<file path="config.mk">
export PLATFORM = asap7
export DESIGN_NAME = calc_scheduler
export DESIGN_NICKNAME = d
export VERILOG_FILES = /design/src/rtl/calc_pkg.sv /design/src/rtl/calc_iter_div.sv /design/src/rtl/calc_scheduler.sv
export SDC_FILE = /design/constraint.sdc
export NUM_CORES = 1
export LEC_CHECK = 0
export ABC_AREA = 1
export BUFFER_PORTS_ARGS = -buffer_cell BUFx3_ASAP7_75t_R
export CORE_ASPECT_RATIO = 0.7
export CORE_UTILIZATION = 55
export CORNER = TC
export CTS_CLUSTER_SIZE = 24
export DETAILED_ROUTE_END_ITERATION = 10
export MAX_ROUTING_LAYER = M5
export PLACE_DENSITY = 0.88
export SETUP_SLACK_MARGIN = 10.0
export SYNTH_ARGS = -nofsm -noshare
export SYNTH_HDL_FRONTEND = slang
export SYNTH_SLANG_ARGS = --single-unit
</file>
<file path="constraint.sdc">
# times in ps, capacitances in fF
create_clock -name clk -period 880 [get_ports clk]
set_clock_uncertainty 5 [all_clocks]
set_input_delay 132 -clock clk [delete_from_list [all_inputs] [get_ports clk]]
set_output_delay 132 -clock clk [all_outputs]
set_load 5 [all_outputs]
</file>
<file path="src/rtl/calc_pkg.sv">
// Shared opcodes, FSM encoding and default width for the calculator front end.
package calc_pkg;

  localparam int W_DEF = 8;

  localparam logic [1:0] OP_ADD = 2'b00;
  localparam logic [1:0] OP_SUB = 2'b01;
  localparam logic [1:0] OP_MUL = 2'b10;
  localparam logic [1:0] OP_DIV = 2'b11;

  typedef enum logic [1:0] {
    IDLE = 2'd0,
    DIV  = 2'd1,
    RESP = 2'd2
  } state_e;

endpackage

</file>
<file path="src/rtl/calc_iter_div.sv">
// Iterative restoring divider: one quotient bit per cycle, MSB first, W cycles.
module calc_iter_div
  import calc_pkg::*;
#(
  parameter int W = W_DEF
) (
  input  logic         clk,
  input  logic         rst,
  input  logic         start,
  input  logic [W-1:0] dividend,
  input  logic [W-1:0] divisor,
  output logic         busy,
  output logic         done,
  output logic [W-1:0] quotient,
  output logic [W-1:0] remainder
);

  localparam int CW = $clog2(W + 1);

  logic [W-1:0]  quo_q, quo_d;
  logic [W-1:0]  rem_q, rem_d;
  logic [W-1:0]  dsr_q;
  logic [CW-1:0] cnt_q;
  logic          busy_q;
  logic [W:0]    trial;
  logic          ge;

  // quo_q doubles as the dividend shift register; quotient bits enter at the LSB.
  assign trial = {rem_q, quo_q[W-1]};
  assign ge    = trial >= {1'b0, dsr_q};
  assign rem_d = ge ? W'(trial - {1'b0, dsr_q}) : trial[W-1:0];
  assign quo_d = {quo_q[W-2:0], ge};

  // Outputs present the final iteration's result in the same cycle done is high.
  assign busy      = busy_q;
  assign done      = busy_q && (cnt_q == CW'(1));
  assign quotient  = quo_d;
  assign remainder = rem_d;

  always_ff @(posedge clk) begin
    if (rst) begin
      quo_q  <= '0;
      rem_q  <= '0;
      dsr_q  <= '0;
      cnt_q  <= '0;
      busy_q <= 1'b0;
    end else if (start) begin
      quo_q  <= dividend;
      rem_q  <= '0;
      dsr_q  <= divisor;
      cnt_q  <= CW'(W);
      busy_q <= 1'b1;
    end else if (busy_q) begin
      quo_q <= quo_d;
      rem_q <= rem_d;
      cnt_q <= cnt_q - CW'(1);
      if (cnt_q == CW'(1)) busy_q <= 1'b0;
    end
  end

endmodule

</file>
<file path="src/rtl/calc_scheduler.sv">
// Round-robin two-requester front end for the add/sub/mul/div calculator datapath.
module calc_scheduler
  import calc_pkg::*;
#(
  parameter int W = W_DEF
) (
  input  logic           clk,
  input  logic           rst,
  input  logic           req0_valid,
  output logic           req0_ready,
  input  logic [W-1:0]   req0_a,
  input  logic [W-1:0]   req0_b,
  input  logic [1:0]     req0_op,
  input  logic           req1_valid,
  output logic           req1_ready,
  input  logic [W-1:0]   req1_a,
  input  logic [W-1:0]   req1_b,
  input  logic [1:0]     req1_op,
  output logic           rsp_valid,
  input  logic           rsp_ready,
  output logic           rsp_id,
  output logic [2*W-1:0] rsp_result,
  output logic [W-1:0]   rsp_remainder,
  output logic           rsp_error
);

  state_e         state_q, state_d;
  logic           prio_q, prio_d;
  logic           rsp_id_q, rsp_id_d;
  logic [2*W-1:0] rsp_result_q, rsp_result_d;
  logic [W-1:0]   rsp_rem_q, rsp_rem_d;
  logic           rsp_err_q, rsp_err_d;

  logic           gnt0, gnt1, acc;
  logic [W-1:0]   sel_a, sel_b;
  logic [1:0]     sel_op;
  logic [2*W-1:0] add_res, sub_res, mul_res;
  logic           div_start, div_busy, div_done;
  logic [W-1:0]   div_quo, div_rem;

  // prio_q = 1 means requester 1 wins a tie.
  assign gnt0 = req0_valid & (~req1_valid | ~prio_q);
  assign gnt1 = req1_valid & (~req0_valid | prio_q);
  assign acc  = (state_q == IDLE) & (gnt0 | gnt1);

  assign sel_a  = gnt1 ? req1_a  : req0_a;
  assign sel_b  = gnt1 ? req1_b  : req0_b;
  assign sel_op = gnt1 ? req1_op : req0_op;

  assign add_res = (2*W)'(sel_a) + (2*W)'(sel_b);
  assign sub_res = (2*W)'(sel_a) - (2*W)'(sel_b);
  assign mul_res = (2*W)'(sel_a) * (2*W)'(sel_b);

  assign div_start = acc & (sel_op == OP_DIV) & (sel_b != '0);

  calc_iter_div #(.W(W)) u_div (
    .clk       (clk),
    .rst       (rst),
    .start     (div_start),
    .dividend  (sel_a),
    .divisor   (sel_b),
    .busy      (div_busy),
    .done      (div_done),
    .quotient  (div_quo),
    .remainder (div_rem)
  );

  always_comb begin
    state_d      = state_q;
    prio_d       = prio_q;
    rsp_id_d     = rsp_id_q;
    rsp_result_d = rsp_result_q;
    rsp_rem_d    = rsp_rem_q;
    rsp_err_d    = rsp_err_q;
    case (state_q)
      IDLE: begin
        if (acc) begin
          prio_d    = gnt0;
          rsp_id_d  = gnt1;
          rsp_rem_d = '0;
          rsp_err_d = 1'b0;
          state_d   = RESP;
          case (sel_op)
            OP_ADD: rsp_result_d = add_res;
            OP_SUB: rsp_result_d = sub_res;
            OP_MUL: rsp_result_d = mul_res;
            default: begin
              rsp_result_d = '0;
              if (sel_b == '0) rsp_err_d = 1'b1;
              else             state_d   = DIV;
            end
          endcase
        end
      end
      DIV: begin
        if (div_done) begin
          rsp_result_d = (2*W)'(div_quo);
          rsp_rem_d    = div_rem;
          state_d      = RESP;
        end else if (!div_busy) begin
          // Divider lost its operation without finishing; recover rather than hang.
          state_d = IDLE;
        end
      end
      RESP: begin
        if (rsp_ready) state_d = IDLE;
      end
      default: state_d = IDLE;
    endcase
  end

  always_ff @(posedge clk) begin
    if (rst) begin
      state_q      <= IDLE;
      prio_q       <= 1'b0;
      rsp_id_q     <= 1'b0;
      rsp_result_q <= '0;
      rsp_rem_q    <= '0;
      rsp_err_q    <= 1'b0;
    end else begin
      state_q      <= state_d;
      prio_q       <= prio_d;
      rsp_id_q     <= rsp_id_d;
      rsp_result_q <= rsp_result_d;
      rsp_rem_q    <= rsp_rem_d;
      rsp_err_q    <= rsp_err_d;
    end
  end

  assign req0_ready    = (state_q == IDLE) & gnt0;
  assign req1_ready    = (state_q == IDLE) & gnt1;
  assign rsp_valid     = (state_q == RESP);
  assign rsp_id        = rsp_id_q;
  assign rsp_result    = rsp_result_q;
  assign rsp_remainder = rsp_rem_q;
  assign rsp_error     = rsp_err_q;

endmodule

</file>
==> impl_metrics.toml, run 1 <==
[outcome]
status = "complete, no violations"

[final_layout]
area_growth_syn_to_layout_pct = 9.95
fillers = 797
antennaDiodeCount = 0
fin_nets = 987
drive_gt1_share_pct = 30.0
final_core_util_pct = 62.2
final_cell_area_um2 = 101

[critical_path]
cp_common_cell = "FAx1"
worstPathRequired_ps = 923
worstPathArrival_ps = 853
crit_buf_inv = 5
cp_top_family = "adder cells"
path_max_fanout = 17
max_stage_delay_ps = 66
path_class = "primary input to register"
startpoint_type = "primary input"
critPathSlowestCell = "FAx1"
crit_chain = "BUFx3 > NAND2x2 > BUFx3 > OA21x2 > INVx2 > NAND2x1 > NOR2x1 > FAx1 > XNOR2x2 > FAx1 > FAx1 > INVx1 > FAx1 > FAx1 > INVx1 > NAND3x1 > AOI21x1 > AOI21x1 > OAI21x1 > OAI21x1 > AOI21x1 > OAI21x1 > AOI21x1"
cp-end-kind = "register"

[routing]
drt_wl_total_um = 1910
num_vias = 6961
drtPass1Iterations = 4
final_antenna_net_count = 0
detail_route.wl_per_cell_um = 1.94
drt_iter0_markers = 138
drc = 0
viasPerCell = 7.09

[floorplan]
ioPinCount = 70
start_util_pct = 56.6
die_area_um2 = 223
rows = 39
die_h_um = 12.8
core_um2 = 162
chipWidth_um = 17.4

[logic_synthesis]
netlist_area_um2 = 91.7
yosysUniqueCellTypes = 37
synth_cells = 830
yosysTopAreaCellShare_pct = 18.4
synthTopCellsByArea = "DFFHQNx1 18%, FAx1 10%, NOR2x1 8.3%"
synthFlopType = "DFFHQNx1"
syn_nets = 918
synth-seq-cells = 58
yosys_warnings = 1
yosys.area.top_type = "DFFHQNx1"
synthMostInstantiatedCell = "INVx1"
postSynthAreaPerCell_um2 = 0.111
synthArstFlopShare_pct = 0
synth_common_cells = "159 x INVx1, 87 x NOR2x1, 75 x NAND2x1, 58 x DFFHQNx1, 51 x OA21x2"
ys_seq_area_share_pct = 18.4

[sta]
setup_tns_ps = 0
setup_viol = 0
max_slew_margin_pct = 29.1
fin_ws_ps = 69.7
timing.hold.ws_ps = 54.4
hold_violations = 0
rsz0062_at_grt = "no"
clock.fmax_mhz = 1230
slew_viol_final = 0
fin_crit_sh_pct = 92.1
period_needed_ps = 810
worstMarginPinSlew_ps = 227

[hold_path]
hold_class = "register to register"

[power_and_ir_drop]
ir_worst_vdd_uv = 2250
p_leak_nw = 83.3
pwr_density_cell_mw_per_mm2 = 5060

[clock_network]
clock_latency_ps = 63
htreeDepth = 3
cts-root-buf = "BUFx4"
cts_tree = "done"
clk_pin_slew_ps = 22
cts_buffers = 9
cts_setup_buffers = 0
cts_hold_buf = 0
cts_resized = 0
numClockSinks = 58
cts_max_path_buffers = 2

[place]
dp_slack_ps = 12.7
gp_congestion = 0.713
port_buffers = 69
placed_area_um2 = 99.3
dpl.hpwl_um = 1610

[run]
drv_cap = 0

[global_route]
grt_first_pass_wirelength_um = 3100
grt_util_all_layers_pct = 13.9
grt-ovfl-total = 0
grt_pass1_vias = 6269
grt_start_max_net_pins = 31
[sequential cells by signal (all words and copies together) (netlist names)]
register	count
u_div.quo_q	8
rsp_result	16
rsp_id	1
u_div.busy	1
u_div.rem_q	8
prio_q	1
state_q	2
rsp_remainder	8
u_div.dsr_q	8
rsp_error	1
u_div.cnt_q	4
[metal layers]
metal / global-route usage [%] / vias up / wire length (µm)
M1: - / 2640 / -
M2: 28.4 / 3674 / 747
M3: 17.8 / 613 / 786
M4: 5.08 / 34 / 357
M5: 1.18 / 0 / 18
M6: - / 0 / 0
M7: - / - / 0
[layout by cell type, fill, tap and decap left out, types with 3 or more instances in the layout]
| cell type | Yosys | routed |
|---|---|---|
| AND2x2 | 48 | 48 |
| AND3x1 | 17 | 17 |
| AND4x1 | 4 | 4 |
| AO21x1 | 50 | 50 |
| AO22x1 | 4 | 4 |
| AO32x1 | 11 | 11 |
| AOI21x1 | 49 | 49 |
| BUFx3 | 6 | 86 |
| BUFx4 | 0 | 9 |
| DFFHQNx1 | 58 | 58 |
| FAx1 | 47 | 47 |
| INVx1 | 159 | 159 |
| INVx2 | 7 | 7 |
| INVx3 | 3 | 6 |
| NAND2x1 | 75 | 75 |
| NAND2x2 | 7 | 7 |
| NAND3x1 | 10 | 10 |
| NOR2x1 | 87 | 87 |
| OA211x2 | 3 | 3 |
| OA21x2 | 51 | 51 |
| OAI21x1 | 42 | 42 |
| OR2x2 | 3 | 3 |
| OR3x1 | 10 | 10 |
| XNOR2x2 | 15 | 15 |
| XOR2x2 | 27 | 27 |
[worst register-to-register path, stage delays in order (launching register included)]
cell and delay (ps):
DFFHQNx1 68, NAND2x2 26, NAND2x2 20, BUFx3 41
NAND2x1 20, OA21x2 43, INVx2 33, NAND2x1 26
NOR2x1 23, FAx1 66, XNOR2x2 49, FAx1 64
FAx1 37, INVx1 19, FAx1 44, FAx1 34
INVx1 32, NAND3x1 19, AOI21x1 19, AOI21x1 18
OAI21x1 19, OAI21x1 15, AOI21x1 14, OAI21x1 13
AOI21x1 14
[final timing paths]
kind	slack [ps]	depth (start not counted)	to	start
worst max-delay path	70	23	rsp_result[15]	req1_valid
worst min-delay path	54	1	u_div.dsr_q[3]	u_div.dsr_q[3]
worst max register to register	85	24	rsp_result[15]	prio_q
worst min register to register	54	1	u_div.dsr_q[3]	u_div.dsr_q[3]
[final cells by class]
cell class | instances | area (µm²) | share of cell area, %
Clock buffer | 9 | 0.919 | 0.911
Timing Repair Buffer | 86 | 7.52 | 7.46
Clock inverter | 7 | 0.656 | 0.650
Inverter | 170 | 7.67 | 7.60
Multi-Input combinational cell | 574 | 64.9 | 64.4
Tap cell | 78 | 2.27 | 2.25
Sequential cell | 58 | 16.9 | 16.8
[report_power, final]
group	leakage, nW	switching, mW	internal, mW
Clock	1.87	0.0350	0.0227
Combinational	68.6	0.212	0.145
Sequential	12.9	0.00534	0.0906
[logic make-up after synthesis]
logic type      Yosys count  synth area share, %
simple gates            262                 26.4
compound gates          218                 25.7
buf+inv                 198                 10.8
flops                    58                 18.4
fa+ha+maj                48                 10.6
xor+xnor                 46                 8.11
[stage by stage]
| step | instances | power, mW |
|---|---|---|
| finish | 982 | 0.510 |
| global route | 982 | 0.529 |
| CTS | 982 | 0.508 |
| detailed placement | 966 | 0.454 |
| global placement | 966 | 0.450 |
| floorplan | 830 | 0.412 |
(Power assumes the default switching activity.)
==> run 2, diff against run 1 <==
- CORE_UTILIZATION: 55 -> 46
- PLACE_DENSITY: 0.88 -> 0.77
==> impl_metrics.toml, run 2 (synthesized netlist as in run 1, its figures left out) <==
[critical_path]
max_stage_delay_ps = 66
cp_top_family = "adder cells"
crit_buf_inv = 6
path_max_fanout = 19
path_class = "primary input to register"
startpoint_type = "primary input"
critPathSlowestCell = "FAx1"
worstPathRequired_ps = 923
cp-end-kind = "register"
worstPathArrival_ps = 841

[sta]
max_slew_margin_pct = 41.8
fin_crit_sh_pct = 90.7
setup_viol = 0
rsz0062_at_grt = "no"
slew_viol_final = 0
hold_violations = 0
clock.fmax_mhz = 1250
setup_tns_ps = 0
worstMarginPinSlew_ps = 186
period_needed_ps = 799

[global_route]
grt_pass1_vias = 6185
grt_util_all_layers_pct = 12.0
grt_start_max_net_pins = 26
grt_first_pass_wirelength_um = 3110
grt-ovfl-total = 0

[final_layout]
drive_gt1_share_pct = 30.2
area_growth_syn_to_layout_pct = 10.8
finalNonFillerCells = 993
largest_reg_flops = 16
fin_nets = 990
final_common_cell = "INVx1"
antennaDiodeCount = 0
most-common-layout-cells = "159 x INVx1, 88 x BUFx3, 87 x NOR2x1, 75 x NAND2x1, 58 x DFFHQNx1"

[routing]
wl_m3_um = 741
viasPerCell = 6.84
wl_m2_um = 845
detail_route.wl_per_cell_um = 1.94
drt_wl_total_um = 1930
drt_iter0_markers = 185
num_vias = 6791
drtPass1Iterations = 6
drc = 0
final_antenna_net_count = 0
m4_wirelength_um = 327

[clock_network]
cts_max_path_buffers = 2
clock_latency_ps = 63
htreeDepth = 3
cts_tree = "done"
numClockSinks = 58
cts-root-buf = "BUFx4"
cts_resized = 0
cts_setup_buffers = 0
cts_hold_buf = 0
cts_buffers = 9
clk_pin_slew_ps = 22

[power_and_ir_drop]
pwr_density_cell_mw_per_mm2 = 5010
ir_worst_vdd_uv = 1840
clockPowerShare_pct = 11.2
internal_power_mw = 0.258
p_switching_mw = 0.251
p_leak_nw = 83.8
power_frac_seq_pct = 18.7
swShare_pct = 49.3
p_comb_share_pct = 70.1

[outcome]
status = "complete, no violations"

[place]
placedCellCount = 977
gp_congestion = 0.693
dpl.hpwl_um = 1640
port_buffers = 69

[floorplan]
die_area_um2 = 261
core_um2 = 196
start_util_pct = 46.9
die_h_um = 13.8
chipWidth_um = 18.9
ioPinCount = 70
rows = 43

[run]
drv_cap = 0

[hold_path]
hold_class = "register to register"
## run 2: cell count changes in the layout (fill, tap and decap cells not counted)
cell,change
BUFx3,+2
INVx6,-2
BUFx6f,+1
CKINVDCx5p33,+1
INVx5,+1
## run 2: final timing paths
kind                   from             end  slack (ps)  depth (start not counted)
max              req1_valid  rsp_result[14]          81                         25
min          u_div.dsr_q[3]  u_div.dsr_q[3]          56                          1
min reg2reg  u_div.dsr_q[3]  u_div.dsr_q[3]          56                          1
max reg2reg          prio_q  rsp_result[14]          95                         25
## run 2: stage by stage
| stage | setup slack, ps | power, mW | utilization [%] | hold slack [ps] | area, µm² |
|---|---|---|---|---|---|
| 3_3_place_gp | 21.0 | 0.451 | 51.0 | 54.9 | 99.8 |
| 2_1_floorplan | 48.7 | 0.412 | - | 50.7 | 91.7 |
| 3_5_place_dp | 17.6 | 0.455 | 51.0 | 56.0 | 99.8 |
| 6_report | 81.5 | 0.509 | 51.9 | 56.1 | 102 |
| 5_1_grt | 45.3 | 0.530 | 51.9 | 58.0 | 102 |
| 4_1_cts | 86.9 | 0.509 | 51.9 | 55.9 | 102 |
## run 2: layout make-up
type | count | area [µm²]
clock buffers | 9 | 0.919
clock inverters | 7 | 0.846
fillers | 1010 | 94.0
inverters | 170 | 7.67
multi-input cells | 574 | 64.9
flip-flops and latches | 58 | 16.9
well taps | 86 | 2.51
repair buffers | 89 | 7.84
## run 2: power by group through the flow
stage / registers (mW) / logic (mW) / clock network (mW)
floorplan: 0.0980 / 0.314 / 0
global placement: 0.0986 / 0.353 / 0
detailed placement: 0.0987 / 0.356 / 0
CTS: 0.0953 / 0.357 / 0.0576
global route: 0.0957 / 0.374 / 0.0604
finish: 0.0953 / 0.357 / 0.0568
## run 2: per-layer routing
metal | GRT usage [%] | up-vias | share of wire [%]
M7 | - | - | 0
M3 | 14.4 | 520 | 38
M5 | 1.35 | 0 | 0.88
M1 | - | 2644 | -
M2 | 25.6 | 3612 | 44
M4 | 4.14 | 15 | 17
M6 | - | 0 | 0
## run 2: worst register-to-register path, stage delays in order (launching register included)
cell and delay, ps:
DFFHQNx1 68, NAND2x2 25, NAND2x2 20, BUFx6f 34
NAND2x1 18, OA21x2 44, NOR2x1 35, FAx1 52
INVx1 22, FAx1 40, INVx1 20, FAx1 66
INVx1 18, FAx1 65, XNOR2x2 56, NOR2x1 24
NAND3x1 15, OAI21x1 19, NAND2x1 13, NAND2x1 21
INVx1 18, OAI21x1 17, OAI21x1 14, AOI21x1 14
OAI21x1 15, AOI21x1 14
==> run 3, diff against run 2 <==
- CORE_ASPECT_RATIO: 0.7 -> not set
==> impl_metrics.toml, run 3 (synthesized netlist as in run 1, its figures left out) <==
[outcome]
status = "complete, no violations"

[routing]
m4_wirelength_um = 199
drt_iter0_markers = 140
wl_m2_um = 783
detail_route.wl_per_cell_um = 1.83
drtPass1Iterations = 4
drt_wl_total_um = 1840
wl_m3_um = 832
viasPerCell = 6.68
final_antenna_net_count = 0
num_vias = 6742
drc = 0

[clock_network]
clk_pin_slew_ps = 20
cts_resized = 0
htreeDepth = 3
cts-root-buf = "BUFx4"
clock_latency_ps = 62
cts_max_path_buffers = 2
cts_setup_buffers = 0
cts_hold_buf = 0
cts_tree = "done"
numClockSinks = 58
cts_buffers = 9

[place]
dpl.hpwl_um = 1530
port_buffers = 69
dp_slack_ps = 21.9
gp_congestion = 0.686

[floorplan]
ioPinCount = 70
start_util_pct = 46.4
die_area_um2 = 260
die_h_um = 16.1
rows = 52
core_um2 = 198
chipWidth_um = 16.1

[sta]
fin_crit_sh_pct = 90.2
setup_tns_ps = 0
slew_viol_final = 0
hold_violations = 0
max_slew_margin_pct = 38.8
clock.fmax_mhz = 1260
setup_viol = 0
rsz0062_at_grt = "no"
fin_ws_ps = 86.0
worstMarginPinSlew_ps = 196
period_needed_ps = 794

[critical_path]
worstPathArrival_ps = 833
critPathSlowestCell = "FAx1"
path_class = "primary input to register"
cp-end-kind = "register"
startpoint_type = "primary input"
max_stage_delay_ps = 66
worstPathRequired_ps = 919
cp_top_family = "adder cells"
crit_buf_inv = 7
path_max_fanout = 19

[final_layout]
most-common-layout-cells = "159 x INVx1, 87 x NOR2x1, 86 x BUFx3, 75 x NAND2x1, 58 x DFFHQNx1"
fillers = 1034
final_common_cell = "INVx1"
fin_nets = 988
drive_gt1_share_pct = 30.1
antennaDiodeCount = 0
largest_reg_flops = 16
area_growth_syn_to_layout_pct = 11.3

[power_and_ir_drop]
ir_worst_vdd_uv = 1650
clockPowerShare_pct = 13.1
p_comb_share_pct = 68.3
internal_power_mw = 0.272
power_frac_seq_pct = 18.6
p_switching_mw = 0.244
swShare_pct = 47.2
pwr_density_cell_mw_per_mm2 = 5050
p_leak_nw = 84.1

[global_route]
grt-ovfl-total = 0
grt_util_all_layers_pct = 11.5
grt_first_pass_wirelength_um = 3030
grt_start_max_net_pins = 31
grt_pass1_vias = 6288

[run]
drv_cap = 0

[hold_path]
hold_class = "register to register"
[run 3: cell count changes in the layout (fill, tap and decap cells not counted), moves of 2 or more]
cell,before,now
INVx5,3,1
BUFx10,0,3
INVx3,6,4
BUFx3,88,86
[run 3: worst reg2reg max path, stage delays in order (launching register included)]
cell      delay [ps]
DFFHQNx1          67
NAND2x2           25
NAND2x2           21
BUFx6f            34
NAND2x1           18
OA21x2            24
BUFx3             31
NOR2x1            25
FAx1              47
INVx1             21
FAx1              41
INVx1             20
FAx1              66
INVx1             18
FAx1              64
XNOR2x2           55
NOR2x1            23
NAND3x1           13
OAI21x1           19
NAND2x1           13
NAND2x1           19
INVx1             17
OAI21x1           17
OAI21x1           14
AOI21x1           14
OAI21x1           14
AOI21x1           14
[run 3: path summary, 6_finish.rpt]
kind	endpoint	cells past startpoint	slack (ps)	start
worst min register to register	u_div.dsr_q[3]	1	55	u_div.dsr_q[3]
worst min-delay path	u_div.dsr_q[3]	1	55	u_div.dsr_q[3]
worst max-delay path	rsp_result[14]	26	86	req1_valid
worst max register to register	rsp_result[14]	26	109	prio_q
[run 3: power by group through the flow]
stage	Sequential [mW]	Combinational, mW	Clock (mW)
after floorplan	0.0980	0.314	0
after global placement	0.0992	0.350	0
after detailed placement	0.0993	0.352	0
after CTS	0.0960	0.353	0.0676
after global routing	0.0965	0.369	0.0699
final	0.0960	0.352	0.0675
[run 3: final cells by class]
type	count	area (µm²)	share of cell area, %
Multi-Input combinational cell	574	64.9	63.6
Sequential cell	58	16.9	16.6
Timing Repair Buffer	87	7.67	7.51
Inverter	170	7.67	7.51
Clock buffer	14	1.72	1.69
Tap cell	104	3.03	2.97
Clock inverter	2	0.175	0.171
[run 3: through the flow]
| step | hold slack [ps] | instance area (µm²) | total power, mW | utilization (%) | instances |
|---|---|---|---|---|---|
| 3_5_place_dp | 55.9 | 100 | 0.452 | 50.6 | 993 |
| 3_3_place_gp | 54.3 | 100 | 0.449 | 50.6 | 993 |
| 5_1_grt | 56.9 | 102 | 0.535 | 51.6 | 1009 |
| 2_1_floorplan | 50.7 | 91.7 | 0.412 | - | 830 |
| 6_report | 54.8 | 102 | 0.516 | 51.6 | 1009 |
| 4_1_cts | 56.0 | 102 | 0.516 | 51.6 | 1009 |
[run 3: routing by layer]
layer / GRT usage, % / vias up / part of all wire, %
M1: - / 2638 / -
M2: 23.1 / 3678 / 43
M3: 16.5 / 394 / 45
M4: 1.94 / 32 / 11
M5: 1.48 / 0 / 1.4
M6: - / 0 / 0
M7: - / - / 0
